### src/rtl/signed_seq_multiplier_pkg.sv
// Shared definitions for the signed sequential multiplier.
// - state_t   : FSM state encoding (IDLE / RUN / FINISH)
// - cnt_width : bit width needed for a counter that holds values 0..n
package signed_seq_multiplier_pkg;

  typedef enum logic [1:0] {
    IDLE   = 2'd0,
    RUN    = 2'd1,
    FINISH = 2'd2
  } state_t;

  function automatic int unsigned cnt_width(input int unsigned n);
    return $clog2(n + 1);
  endfunction

endpackage

### src/rtl/signed_seq_multiplier_magnitude_split.sv
// Splits an N-bit two's-complement value into an unsigned magnitude and a
// sign flag. Purely combinational.
// Ports:
//   x   : signed operand
//   mag : |x| as unsigned N bits (-2^(N-1) maps to 2^(N-1))
//   neg : sign bit of x
module magnitude_split #(
  parameter int unsigned N = 64
) (
  input  logic [N-1:0] x,
  output logic [N-1:0] mag,
  output logic         neg
);

  always_comb begin
    neg = x[N-1];
    mag = x[N-1] ? (~x + N'(1)) : x;
  end

endmodule

### src/rtl/signed_seq_multiplier.sv
// Multi-cycle signed multiplier. Operand magnitudes are multiplied with a
// one-bit-per-cycle shift-add loop; the sign is applied when the result is
// registered.
// Ports:
//   clk, rst     : clock, asynchronous active-high reset
//   start        : request, sampled only while idle
//   multiplicand : signed operand A (N bits)
//   multiplier   : signed operand B (N bits)
//   busy         : operation in progress (RUN or FINISH)
//   done         : one-cycle pulse, product valid
//   product      : signed 2N-bit A*B, held until the next result
module signed_seq_multiplier
  import signed_seq_multiplier_pkg::*;
#(
  parameter int unsigned N = 64
) (
  input  logic           clk,
  input  logic           rst,
  input  logic           start,
  input  logic [N-1:0]   multiplicand,
  input  logic [N-1:0]   multiplier,
  output logic           busy,
  output logic           done,
  output logic [2*N-1:0] product
);

  localparam int unsigned CW = cnt_width(N);

  state_t state, next_state;

  logic [N-1:0]   a_mag, b_mag;
  logic           a_neg, b_neg;
  logic [N-1:0]   a_mag_q;
  logic           sign_q;
  logic [2*N:0]   work;      // {acc_hi (N+1), mlt (N)}
  logic [CW-1:0]  cnt;
  logic [N:0]     acc_sum;
  logic [2*N-1:0] mag_prod;
  logic           load, step, finish;

  magnitude_split #(.N(N)) u_split_a (
    .x   (multiplicand),
    .mag (a_mag),
    .neg (a_neg)
  );

  magnitude_split #(.N(N)) u_split_b (
    .x   (multiplier),
    .mag (b_mag),
    .neg (b_neg)
  );

  // State register
  always_ff @(posedge clk or posedge rst) begin
    if (rst) state <= IDLE;
    else     state <= next_state;
  end

  // Next-state logic; the counter value 1 marks the last RUN edge
  always_comb begin
    next_state = state;
    unique case (state)
      IDLE:    if (start) next_state = RUN;
      RUN:     if (cnt == CW'(1)) next_state = FINISH;
      FINISH:  next_state = IDLE;
      default: next_state = IDLE;
    endcase
  end

  // Output / control decode (state register only, no input-to-output path)
  always_comb begin
    busy   = (state != IDLE);
    load   = (state == IDLE) && start;
    step   = (state == RUN);
    finish = (state == FINISH);
  end

  always_comb begin
    acc_sum  = work[0] ? (work[2*N:N] + {1'b0, a_mag_q}) : work[2*N:N];
    mag_prod = work[2*N-1:0];
  end

  // Datapath
  always_ff @(posedge clk or posedge rst) begin
    if (rst) begin
      a_mag_q <= '0;
      sign_q  <= 1'b0;
      work    <= '0;
      cnt     <= '0;
      product <= '0;
      done    <= 1'b0;
    end else begin
      done <= 1'b0;
      if (load) begin
        a_mag_q <= a_mag;
        sign_q  <= a_neg ^ b_neg;
        work    <= {{(N+1){1'b0}}, b_mag};
        cnt     <= CW'(N);
      end
      if (step) begin
        work <= {acc_sum, work[N-1:0]} >> 1;
        cnt  <= cnt - CW'(1);
      end
      if (finish) begin
        // Negating a zero magnitude yields zero, so no negative zero.
        product <= sign_q ? (~mag_prod + (2*N)'(1)) : mag_prod;
        done    <= 1'b1;
      end
    end
  end

endmodule

### config.mk
export PLATFORM = ihp-sg13g2
export DESIGN_NAME = signed_seq_multiplier
export DESIGN_NICKNAME = d
export VERILOG_FILES = /design/src/rtl/signed_seq_multiplier_pkg.sv /design/src/rtl/signed_seq_multiplier_magnitude_split.sv /design/src/rtl/signed_seq_multiplier.sv
export SDC_FILE = /design/constraint.sdc
export NUM_CORES = 1
export LEC_CHECK = 0
export ABC_AREA = 1
export BUFFER_PORTS_ARGS = -buffer_cell sg13g2_buf_2
export CELL_PAD_IN_SITES_DETAIL_PLACEMENT = 1
export CELL_PAD_IN_SITES_GLOBAL_PLACEMENT = 1
export CORE_ASPECT_RATIO = 0.7
export CORE_MARGIN = 30
export CORE_UTILIZATION = 25
export CTS_CLUSTER_DIAMETER = 200
export DETAILED_ROUTE_END_ITERATION = 6
export PLACE_DENSITY = 0.6
export SYNTH_ARGS = -nofsm -noshare
export SYNTH_HDL_FRONTEND = slang
export SYNTH_SLANG_ARGS = --single-unit
### constraint.sdc
create_clock -name clk -period 7.4 [get_ports clk]
set_clock_uncertainty 0.2 [all_clocks]
set_input_delay 0.37 -clock clk [delete_from_list [all_inputs] [get_ports clk]]
set_output_delay 0.37 -clock clk [all_outputs]
set_load 0.05 [all_outputs]
==> flow_summary.json, run 1 <==
{
  "status": "finished clean",
  "route.metal4.wl_um": 1300,
  "tightest_slew_ps": 520,
  "synth.yosys.seq_area_share": 0.404,
  "setup_slack_ps": 2670,
  "synth-compound-area-share": 0.163,
  "cts-buffers-inserted": 51,
  "drt_pass1_iterations": 4,
  "power_density_mw_per_mm2": 210,
  "routed_via_density": 6.04,
  "initial_core_util": 0.252,
  "cts.clk_slew.worst_paths_ps": 30,
  "synth.largest_area_cell": "dfrbpq_1",
  "setup_viol": 0,
  "rsz0062_at_grt": "no",
  "synth_comb_area_leader": "simple AND/OR/NAND/NOR gates",
  "route.detailed.drc": 0,
  "drive_above_1_share": 0.111,
  "avgSynthCellArea_um2": 13.1,
  "crit_slowest_cell": "nand4_1",
  "r2r_setup_slack_ps": 2670,
  "fin_crit_sh": 0.639,
  "hold_slack_ps": 76.6,
  "period_needed_ps": 4730,
  "fillCellCount": 11900,
  "cp.arrival_ps": 4700,
  "synth_nets": 3205,
  "htree_num_levels": 3,
  "reg2reg_from": "work[0]",
  "rows": 88,
  "gp_congestion": 0.532,
  "drtIter0Drc": 776,
  "clk_latency_ps": 290,
  "finalCoreUtilization": 0.282,
  "yosysMostFrequentCell": "nor2_1",
  "holdPathEnd": "work[62]",
  "synth_simple_gate_area_frac": 0.249,
  "synth.top_cell.area_share": 0.404,
  "maxSlewHeadroom": 0.792,
  "cap_violations": 0,
  "leakage_nw": 7060,
  "cts_resized": 0,
  "die_w_um": 539,
  "preCtsSetupSlack_ps": 2420,
  "layout.nets": 3490,
  "fmax_mhz": 212,
  "synth_top_flop_cell": "dfrbpq_1",
  "r2r-end": "product[123]",
  "grt_max_degree": 9,
  "dieHeight_um": 395,
  "gr-total-overflow": 0,
  "wl_per_cell_um": 32.9,
  "holdBufCountCts": 0,
  "grt_antenna_before_repair": 2,
  "track_usage": 0.0663,
  "synth_mux_area_frac": 0,
  "critPathMaxStageDelay_ps": 430,
  "fin_setup_tns_ps": 0,
  "dr_wl_metal3_um": 56900,
  "path_max_fanout": 7,
  "drv_fanout": 0,
  "cp-start-kind": "register",
  "nWellTaps": 0,
  "hp-class": "primary input to register",
  "synth_cell_types": 34,
  "regArea_mm2": 0.0162,
  "ioPinCount": 261,
  "worstHoldStart": "multiplier[62]",
  "required_ps": 7370,
  "critPathCaptureType": "register",
  "hpwl_um": 93000,
  "portBuffers": 260,
  "rr_worst_depth": 34,
  "multi_input_area_mm2": 0.0204,
  "synth_cells": 3074,
  "min_delay_path_depth": 3,
  "die-area_mm2": 0.213,
  "ys_ff_latch": 331,
  "coreArea_mm2": 0.159,
  "drt.antenna.violating_nets": 0,
  "cts_root_buffer": "buf_16",
  "peakVddDrop_uv": 5800,
  "synth_area_mm2": 0.0401,
  "grt_pass1_wl_um": 164000,
  "worstSetupPathType": "register to register",
  "grt_pass1_vias": 22700,
  "drt-total-wl_um": 111000,
  "clkSinkCount": 331,
  "post-cts-setup-buffers": 0,
  "cts_buffer_depth": 3,
  "via_count": 20300,
  "synthToLayoutAreaGrowth_pct": 11.7,
  "synthTopCellsByCount": "nor2_1 (440), nand2_1 (388), a21oi_1 (360)",
  "ys_top_cells_by_area": "dfrbpq_1 (40%), a21oi_1 (8.1%), nor2_1 (8.0%)",
  "finalHoldViolCount": 0,
  "synth-xor-area-share": 0.0962,
  "cts_tree": "built",
  "yosys_warnings": 1,
  "maxSlewViolCount": 0,
  "wl_metal2_um": 52600
}
-- stage by stage --
step,power (mW),instance area (um2),cells
after floorplan,6.68,40100,3074
after global placement,7.71,42200,3306
after detailed placement,7.74,42200,3306
after CTS,9.51,44800,3364
after global routing,10.1,44800,3364
final,9.43,44800,3365
-- cell families after synthesis --
| kind of cell | after synthesis |
|---|---|
| simple gates | 1227 |
| compound gates | 704 |
| buf+inv | 546 |
| flops | 331 |
| xor+xnor | 266 |
-- state kept, by name, indices dropped and copies added (netlist names) --
signal   cells
product    128
sign_q       1
cnt          7
a_mag_q     64
state        2
done         1
work       128
-- final cells by class --
type	instances	share of cell area
sequential	331	0.362
clock buffer	58	0.0587
timing repair buffer	482	0.0885
inverter	296	0.0361
antenna	1	0.000121
multi-input combinational	2197	0.455
-- worst max path at each step --
| stage | from | endpoint | slack, ps | cells past startpoint |
|---|---|---|---|---|
| 5_1_grt | work[0] | product[123] | 2020 | 34 |
| 6_report | work[0] | product[123] | 2670 | 34 |
| 3_3_place_gp | multiplicand[2] | a_mag_q[61] | 2520 | 38 |
| 4_1_cts | work[0] | product[123] | 2540 | 34 |
| 2_1_floorplan | rst | a_mag_q[0] | 1050 | 1 |
| 3_5_place_dp | multiplicand[2] | a_mag_q[61] | 2420 | 38 |
-- cells in the final DEF (no fill, tap or decap), types with 6 or more instances in the layout --
master      n
nor2_1    440
nand2_1   388
a21oi_1   360
dfrbpq_1  331
inv_1     295
o21ai_1   266
buf_2     260
buf_1     222
xnor2_1   202
nand3_1   131
xor2_1     64
a22oi_1    64
buf_16     58
nor2b_1    54
nor3_1     43
nand2b_1   42
nand4_1    23
nor4_1     22
nor2_2     15
nand2_2    15
and2_1     12
nor3_2     11
a21o_1     10
nand3b_1    9
nand2b_2    8
nor2b_2     6
-- routing by layer --
layer   GRT usage  part of all wire  vias to the layer above
Metal1          -                 -                    10700
Metal2      0.139              0.47                     9463
Metal3      0.125              0.51                      109
Metal4    0.00211             0.012                        6
Metal5          0           0.00020                        -
-- worst max-delay path: cells and delay by family (launching register included) --
kind | cells | cell delay, ps
buffers and inverters | 1 | 80
and+or+nand+nor | 33 | 4080
DFF | 1 | 210
-- where the power goes --
part           internal [mW]  switching (mW)  total [mW]
logic                   1.35            2.44        3.79
clock network           1.14           0.598        1.74
registers               3.40           0.490        3.89
total                   5.89            3.53        9.43
No activity file was read; power rests on OpenSTA's default activity.
==> run 2, diff against run 1 <==
--- a/config.mk
+++ b/config.mk
@@ -14,7 +14,7 @@
 export CORE_UTILIZATION = 25
 export CTS_CLUSTER_DIAMETER = 200
 export DETAILED_ROUTE_END_ITERATION = 6
-export PLACE_DENSITY = 0.6
+export PLACE_DENSITY = 0.62
 export SYNTH_ARGS = -nofsm -noshare
 export SYNTH_HDL_FRONTEND = slang
 export SYNTH_SLANG_ARGS = --single-unit
==> constraint.sdc (replaced) <==
create_clock -name clk -period 4.2 [get_ports clk]
set_clock_uncertainty 0.2 [all_clocks]
set_input_delay 0.21 -clock clk [delete_from_list [all_inputs] [get_ports clk]]
set_output_delay 0.21 -clock clk [all_outputs]
set_load 0.05 [all_outputs]
==> run 2 against run 1 <==
- setup slack got worse by 2600 ps
- sequential power increased by 76%
- first-iteration DRC count decreased by 10%
- flip-flop and latch count unchanged
- clock power increased by 76%
- die area unchanged
- combinational power increased by 88%
- critical path type unchanged
==> flow_summary.json, run 2 (synthesized netlist as in run 1, its figures left out) <==
{
  "cp.arrival_ps": 4060,
  "ioPinCount": 261,
  "period_needed_ps": 4090,
  "drt-total-wl_um": 114000,
  "grt_antenna_before_repair": 1,
  "cp.buffers_inverters": 32,
  "wl_per_cell_um": 31.4,
  "drtIter0Drc": 695,
  "fmax_mhz": 244,
  "required_ps": 4170,
  "critPathCaptureType": "register",
  "path_max_fanout": 6,
  "tightest_slew_ps": 450,
  "cts.clk_slew.worst_paths_ps": 30,
  "layout.nets": 3766,
  "setup_slack_ps": 106,
  "status": "finished clean",
  "peakVddDrop_uv": 11400,
  "fin_crit_sh": 0.975,
  "critPathMaxStageDelay_ps": 230,
  "cp-start-kind": "register",
  "final_cell_mix": "nor2_1 (426), nand2_1 (360), a21oi_1 (355)",
  "power_mw": 17.0,
  "final_common_cell": "nor2_1",
  "maxSlewViolCount": 0,
  "worstSetupPathType": "register to register",
  "rows": 88,
  "route.detailed.drc": 0,
  "grt_pass1_vias": 22900,
  "clk_latency_ps": 300,
  "coreArea_mm2": 0.159,
  "dieHeight_um": 395,
  "die_w_um": 539,
  "setup_viol": 0,
  "track_usage": 0.0671,
  "grt_max_degree": 9,
  "initial_core_util": 0.252,
  "finalHoldViolCount": 0,
  "drt_pass1_iterations": 4,
  "drt.antenna.violating_nets": 0,
  "synthToLayoutAreaGrowth_pct": 20.4,
  "cts-buffers-inserted": 51,
  "via_count": 21300,
  "hp-class": "primary input to register",
  "die-area_mm2": 0.213,
  "cts_tree": "built",
  "gr-total-overflow": 0,
  "routed_via_density": 5.85,
  "drv_fanout": 0,
  "diodes": 0,
  "maxSlewHeadroom": 0.820,
  "htree_num_levels": 3,
  "power_density_mw_per_mm2": 352,
  "cts_root_buffer": "buf_16",
  "path_delay_family": "buffers and inverters",
  "nWellTaps": 0,
  "crit_slowest_cell": "dfrbpq_1",
  "cts_buffer_depth": 3,
  "clkSinkCount": 331,
  "preCtsSetupSlack_ps": -231,
  "leakage_nw": 6870,
  "hpwl_um": 93600,
  "portBuffers": 260,
  "cap_violations": 0,
  "crit_top_cell": "buf_1",
  "rsz0062_at_grt": "yes",
  "gp_congestion": 0.543,
  "grt_pass1_wl_um": 165000,
  "reg_top3": "product (128), work (128), a_mag_q (64)",
  "drive_above_1_share": 0.125
}
[run 2: cell types whose count changed in the layout (fill, tap and decap cells not counted), moves of 13 or more]
| cell | before | now |
|---|---|---|
| buf_1 | 222 | 348 |
| dlygate4sd3_1 | 0 | 132 |
| nand2_2 | 15 | 43 |
| buf_2 | 260 | 273 |
| nand2_1 | 388 | 360 |
| nor2_1 | 440 | 426 |
| nor2_2 | 15 | 29 |
[run 2: layout make-up]
| type | count | area [um2] |
|---|---|---|
| Fill cell | 11800 | 111000 |
| Multi-Input combinational cell | 2197 | 20600 |
| Timing Repair Buffer | 758 | 7240 |
| Clock buffer | 58 | 2630 |
| Inverter | 296 | 1640 |
| Sequential cell | 331 | 16200 |
[run 2: per-stage QoR]
stage | hold slack, ps | instance area (um2) | instances | setup TNS [ps] | util
2_1_floorplan | 62.5 | 40200 | 3074 | 0 | -
3_3_place_gp | 84.9 | 42600 | 3362 | -393 | 0.268
3_5_place_dp | 91.8 | 42600 | 3362 | -2060 | 0.268
4_1_cts | 12.4 | 47400 | 3553 | 0 | 0.298
5_1_grt | 33.1 | 48300 | 3640 | -4450 | 0.304
6_report | 76.8 | 48300 | 3640 | 0 | 0.304
[run 2: path summary, 6_finish.rpt]
kind	start	depth (start not counted)	end	slack, ps
min	multiplicand[0]	4	a_mag_q[1]	80
min in group asynchronous	rst	3	work[68]	230
max in group asynchronous	rst	7	work[106]	2530
min reg2reg	cnt[6]	1	cnt[6]	100
max	work[66]	47	work[73]	110
max reg2reg	work[66]	47	work[73]	110
[run 2: layer usage]
| metal | track usage | routed length [um] |
|---|---|---|
| Metal2 | 0.142 | 54300 |
| Metal3 | 0.128 | 58800 |
| Metal4 | 0 | 1200 |
| Metal5 | 0 | 28 |
[run 2: timing repair]
item	CTS	global route
setup endpoints to repair	0	96
setup buffers	0	87
endpoints found under the hold margin	124	0
hold buffers	133	0
gates resized for setup	0	74
[run 2: where the power goes]
part	switching [mW]	internal (mW)	total, mW
Clock	1.06	2.01	3.07
Combinational	4.51	2.60	7.11
Sequential	0.855	6.00	6.85
Total	6.42	10.6	17.0
[run 2: worst register-to-register path: cells and delay by family (launching register included)]
| kind | cells | stage delay, ps |
|---|---|---|
| simple gates | 13 | 1080 |
| flops | 1 | 230 |
| compound gates | 2 | 150 |
| buf+inv | 32 | 2300 |
==> run 3, diff against run 2 <==
--- a/config.mk
+++ b/config.mk
@@ -11,10 +11,10 @@
 export CELL_PAD_IN_SITES_GLOBAL_PLACEMENT = 1
 export CORE_ASPECT_RATIO = 0.7
 export CORE_MARGIN = 30
-export CORE_UTILIZATION = 25
+export CORE_UTILIZATION = 42
 export CTS_CLUSTER_DIAMETER = 200
 export DETAILED_ROUTE_END_ITERATION = 6
-export PLACE_DENSITY = 0.62
+export PLACE_DENSITY = 0.9
 export SYNTH_ARGS = -nofsm -noshare
 export SYNTH_HDL_FRONTEND = slang
 export SYNTH_SLANG_ARGS = --single-unit
==> run 3 against run 2 <==
- the flow now finishes with violations (negative setup slack)
- clock power about the same
- sequential power increased by 2%
- cell count increased by 2.4%
- setup slack got worse by 870 ps
- via count increased by 13%
- clock-buffer cell count unchanged
- core utilization increased by 21 points
- largest power group unchanged
- sequential share of layout area decreased by 0.49 points
==> flow_summary.json, run 3 (synthesized netlist as in run 1, its figures left out) <==
{
  "leakage_nw": 2750,
  "fin_crit_sh": 1.18,
  "period_needed_ps": 4960,
  "drt.antenna.violating_nets": 0,
  "crit_start": "work[2]",
  "grt_pass1_wl_um": 170000,
  "cp-start-kind": "register",
  "clkSinkCount": 331,
  "power_switching_mw": 6.67,
  "r2r-end": "product[28]",
  "rsz0062_at_grt": "yes",
  "maxSlewHeadroom": 0.829,
  "dieHeight_um": 319,
  "regArea_mm2": 0.0162,
  "maxSlewViolCount": 0,
  "gp_congestion": 0.510,
  "final_common_cell": "buf_1",
  "wl_per_cell_um": 33.1,
  "sw_frac_of_total": 0.387,
  "cts_tree": "built",
  "crit_top_cell": "buf_1",
  "reg2reg_from": "work[2]",
  "rr_worst_depth": 45,
  "drt-total-wl_um": 123000,
  "coreArea_mm2": 0.0949,
  "layout.nets": 3850,
  "hp-class": "primary input to register",
  "clk_latency_ps": 290,
  "portBuffers": 260,
  "tightest_slew_ps": 430,
  "drv_fanout": 0,
  "multi_input_area_mm2": 0.0206,
  "die-area_mm2": 0.137,
  "power.internal_mw": 10.6,
  "cp.buffers_inverters": 27,
  "setup_viol": 73,
  "fmax_mhz": 202,
  "critPathCaptureType": "register",
  "track_usage": 0.105,
  "path_max_fanout": 3,
  "finalHoldViolCount": 0,
  "hold_slack_ps": 59.4,
  "cts.clk_slew.worst_paths_ps": 30,
  "grt_pass1_vias": 23400,
  "reg_top3": "product (128), work (128), a_mag_q (64)",
  "crit_slowest_cell": "dfrbpq_2",
  "path_delay_family": "buffers and inverters",
  "peakVddDrop_uv": 6910,
  "endpoint": "product[28]",
  "pwr-share-seq": 0.404,
  "grt_antenna_before_repair": 3,
  "fillCellCount": 6868,
  "clkPwrFrac": 0.178,
  "setup_slack_ps": -761,
  "htree_num_levels": 3,
  "drt_pass1_iterations": 5,
  "cts-buffers-inserted": 51,
  "drtIter0Drc": 1474,
  "final_cell_mix": "buf_1 (429), nor2_1 (424), nand2_1 (360)",
  "drive_above_1_share": 0.129,
  "violations": "negative setup slack",
  "cts_root_buffer": "buf_16",
  "initial_core_util": 0.423,
  "nWellTaps": 0,
  "grt_max_degree": 9,
  "power_density_mw_per_mm2": 351,
  "gr-total-overflow": 0,
  "via_count": 24100,
  "status": "complete, but fails checks",
  "ioPinCount": 261,
  "cp.arrival_ps": 4910,
  "rows": 68,
  "required_ps": 4150,
  "die_w_um": 430,
  "critPathMaxStageDelay_ps": 200,
  "cap_violations": 0,
  "path_depth": 45,
  "route.detailed.drc": 0,
  "worstSetupPathType": "register to register",
  "preCtsSetupSlack_ps": -386,
  "routed_via_density": 6.47,
  "r2r_setup_slack_ps": -760,
  "hpwl_um": 84800,
  "p_comb_frac": 0.419,
  "cts_buffer_depth": 3,
  "synthToLayoutAreaGrowth_pct": 22.2
}
-- run 3: cell types whose count changed in the layout (fill, tap and decap cells not counted), sizes merged --
cell,before,now
antennanp,0,2
dlygate4sd3,132,119
buf,683,781
dlygate4sd2,1,0
-- run 3: layout make-up --
| type | count | area share |
|---|---|---|
| Antenna cell | 2 | 0.000222 |
| Sequential cell | 331 | 0.331 |
| Multi-Input combinational cell | 2197 | 0.421 |
| Timing Repair Buffer | 842 | 0.161 |
| Inverter | 296 | 0.0334 |
| Clock buffer | 58 | 0.0536 |
-- run 3: through the flow --
| step | util | TNS [ps] | total power, mW | std cells | cell area, um2 |
|---|---|---|---|---|---|
| 6_report | 0.517 | -14250 | 17.2 | 3726 | 49100 |
| 2_1_floorplan | - | 0 | 11.7 | 3074 | 40200 |
| 5_1_grt | 0.517 | -37370 | 18.2 | 3726 | 49100 |
| 3_3_place_gp | 0.447 | -1500 | 13.3 | 3339 | 42400 |
| 4_1_cts | 0.500 | -27.1 | 16.7 | 3569 | 47500 |
| 3_5_place_dp | 0.447 | -6730 | 13.5 | 3339 | 42400 |
-- run 3: how the worst min path moves through the flow --
stage / startpoint / endpoint / cells past startpoint
finish: multiplier[0] / work[0] / 3
global route: multiplier[0] / work[0] / 3
CTS: multiplier[0] / work[0] / 3
detailed placement: product[115] / product[115] / 2
global placement: cnt[6] / cnt[6] / 1
floorplan: cnt[6] / cnt[6] / 1
-- run 3: layer usage --
layer	wire, um	part of all wire	global-route usage	up-vias
Metal1	-	-	-	11500
Metal2	63900	0.52	0.262	11500
Metal3	49600	0.40	0.161	1065
Metal4	9800	0.079	0.00662	28
Metal5	194	0.0016	0	-
-- run 3: timing repair --
| action | in CTS | in global routing |
|---|---|---|
| endpoints found under the hold margin | 120 | 0 |
| pin swaps | 14 | 49 |
| setup buffers | 53 | 169 |
| resized for setup | 1 | 98 |
| endpoints found under the setup margin | 45 | 107 |
| gates cloned | 0 | 0 |
| hold buffers | 119 | 0 |
-- run 3: worst min-delay path, delay by kind of cell --
| kind | cells | cell delay [ps] |
|---|---|---|
| AO/OA/AOI/OAI | 2 | 190 |
| buffers and inverters | 1 | 70 |
-- run 3: power groups by stage --
stage               combinational, mW  clock [mW]  sequential (mW)
floorplan                        4.98           0             6.74
global placement                 6.42           0             6.84
detailed placement               6.63           0             6.88
CTS                              6.83        3.03             6.87
global route                     7.91        3.18             7.07
finish                           7.21        3.06             6.96
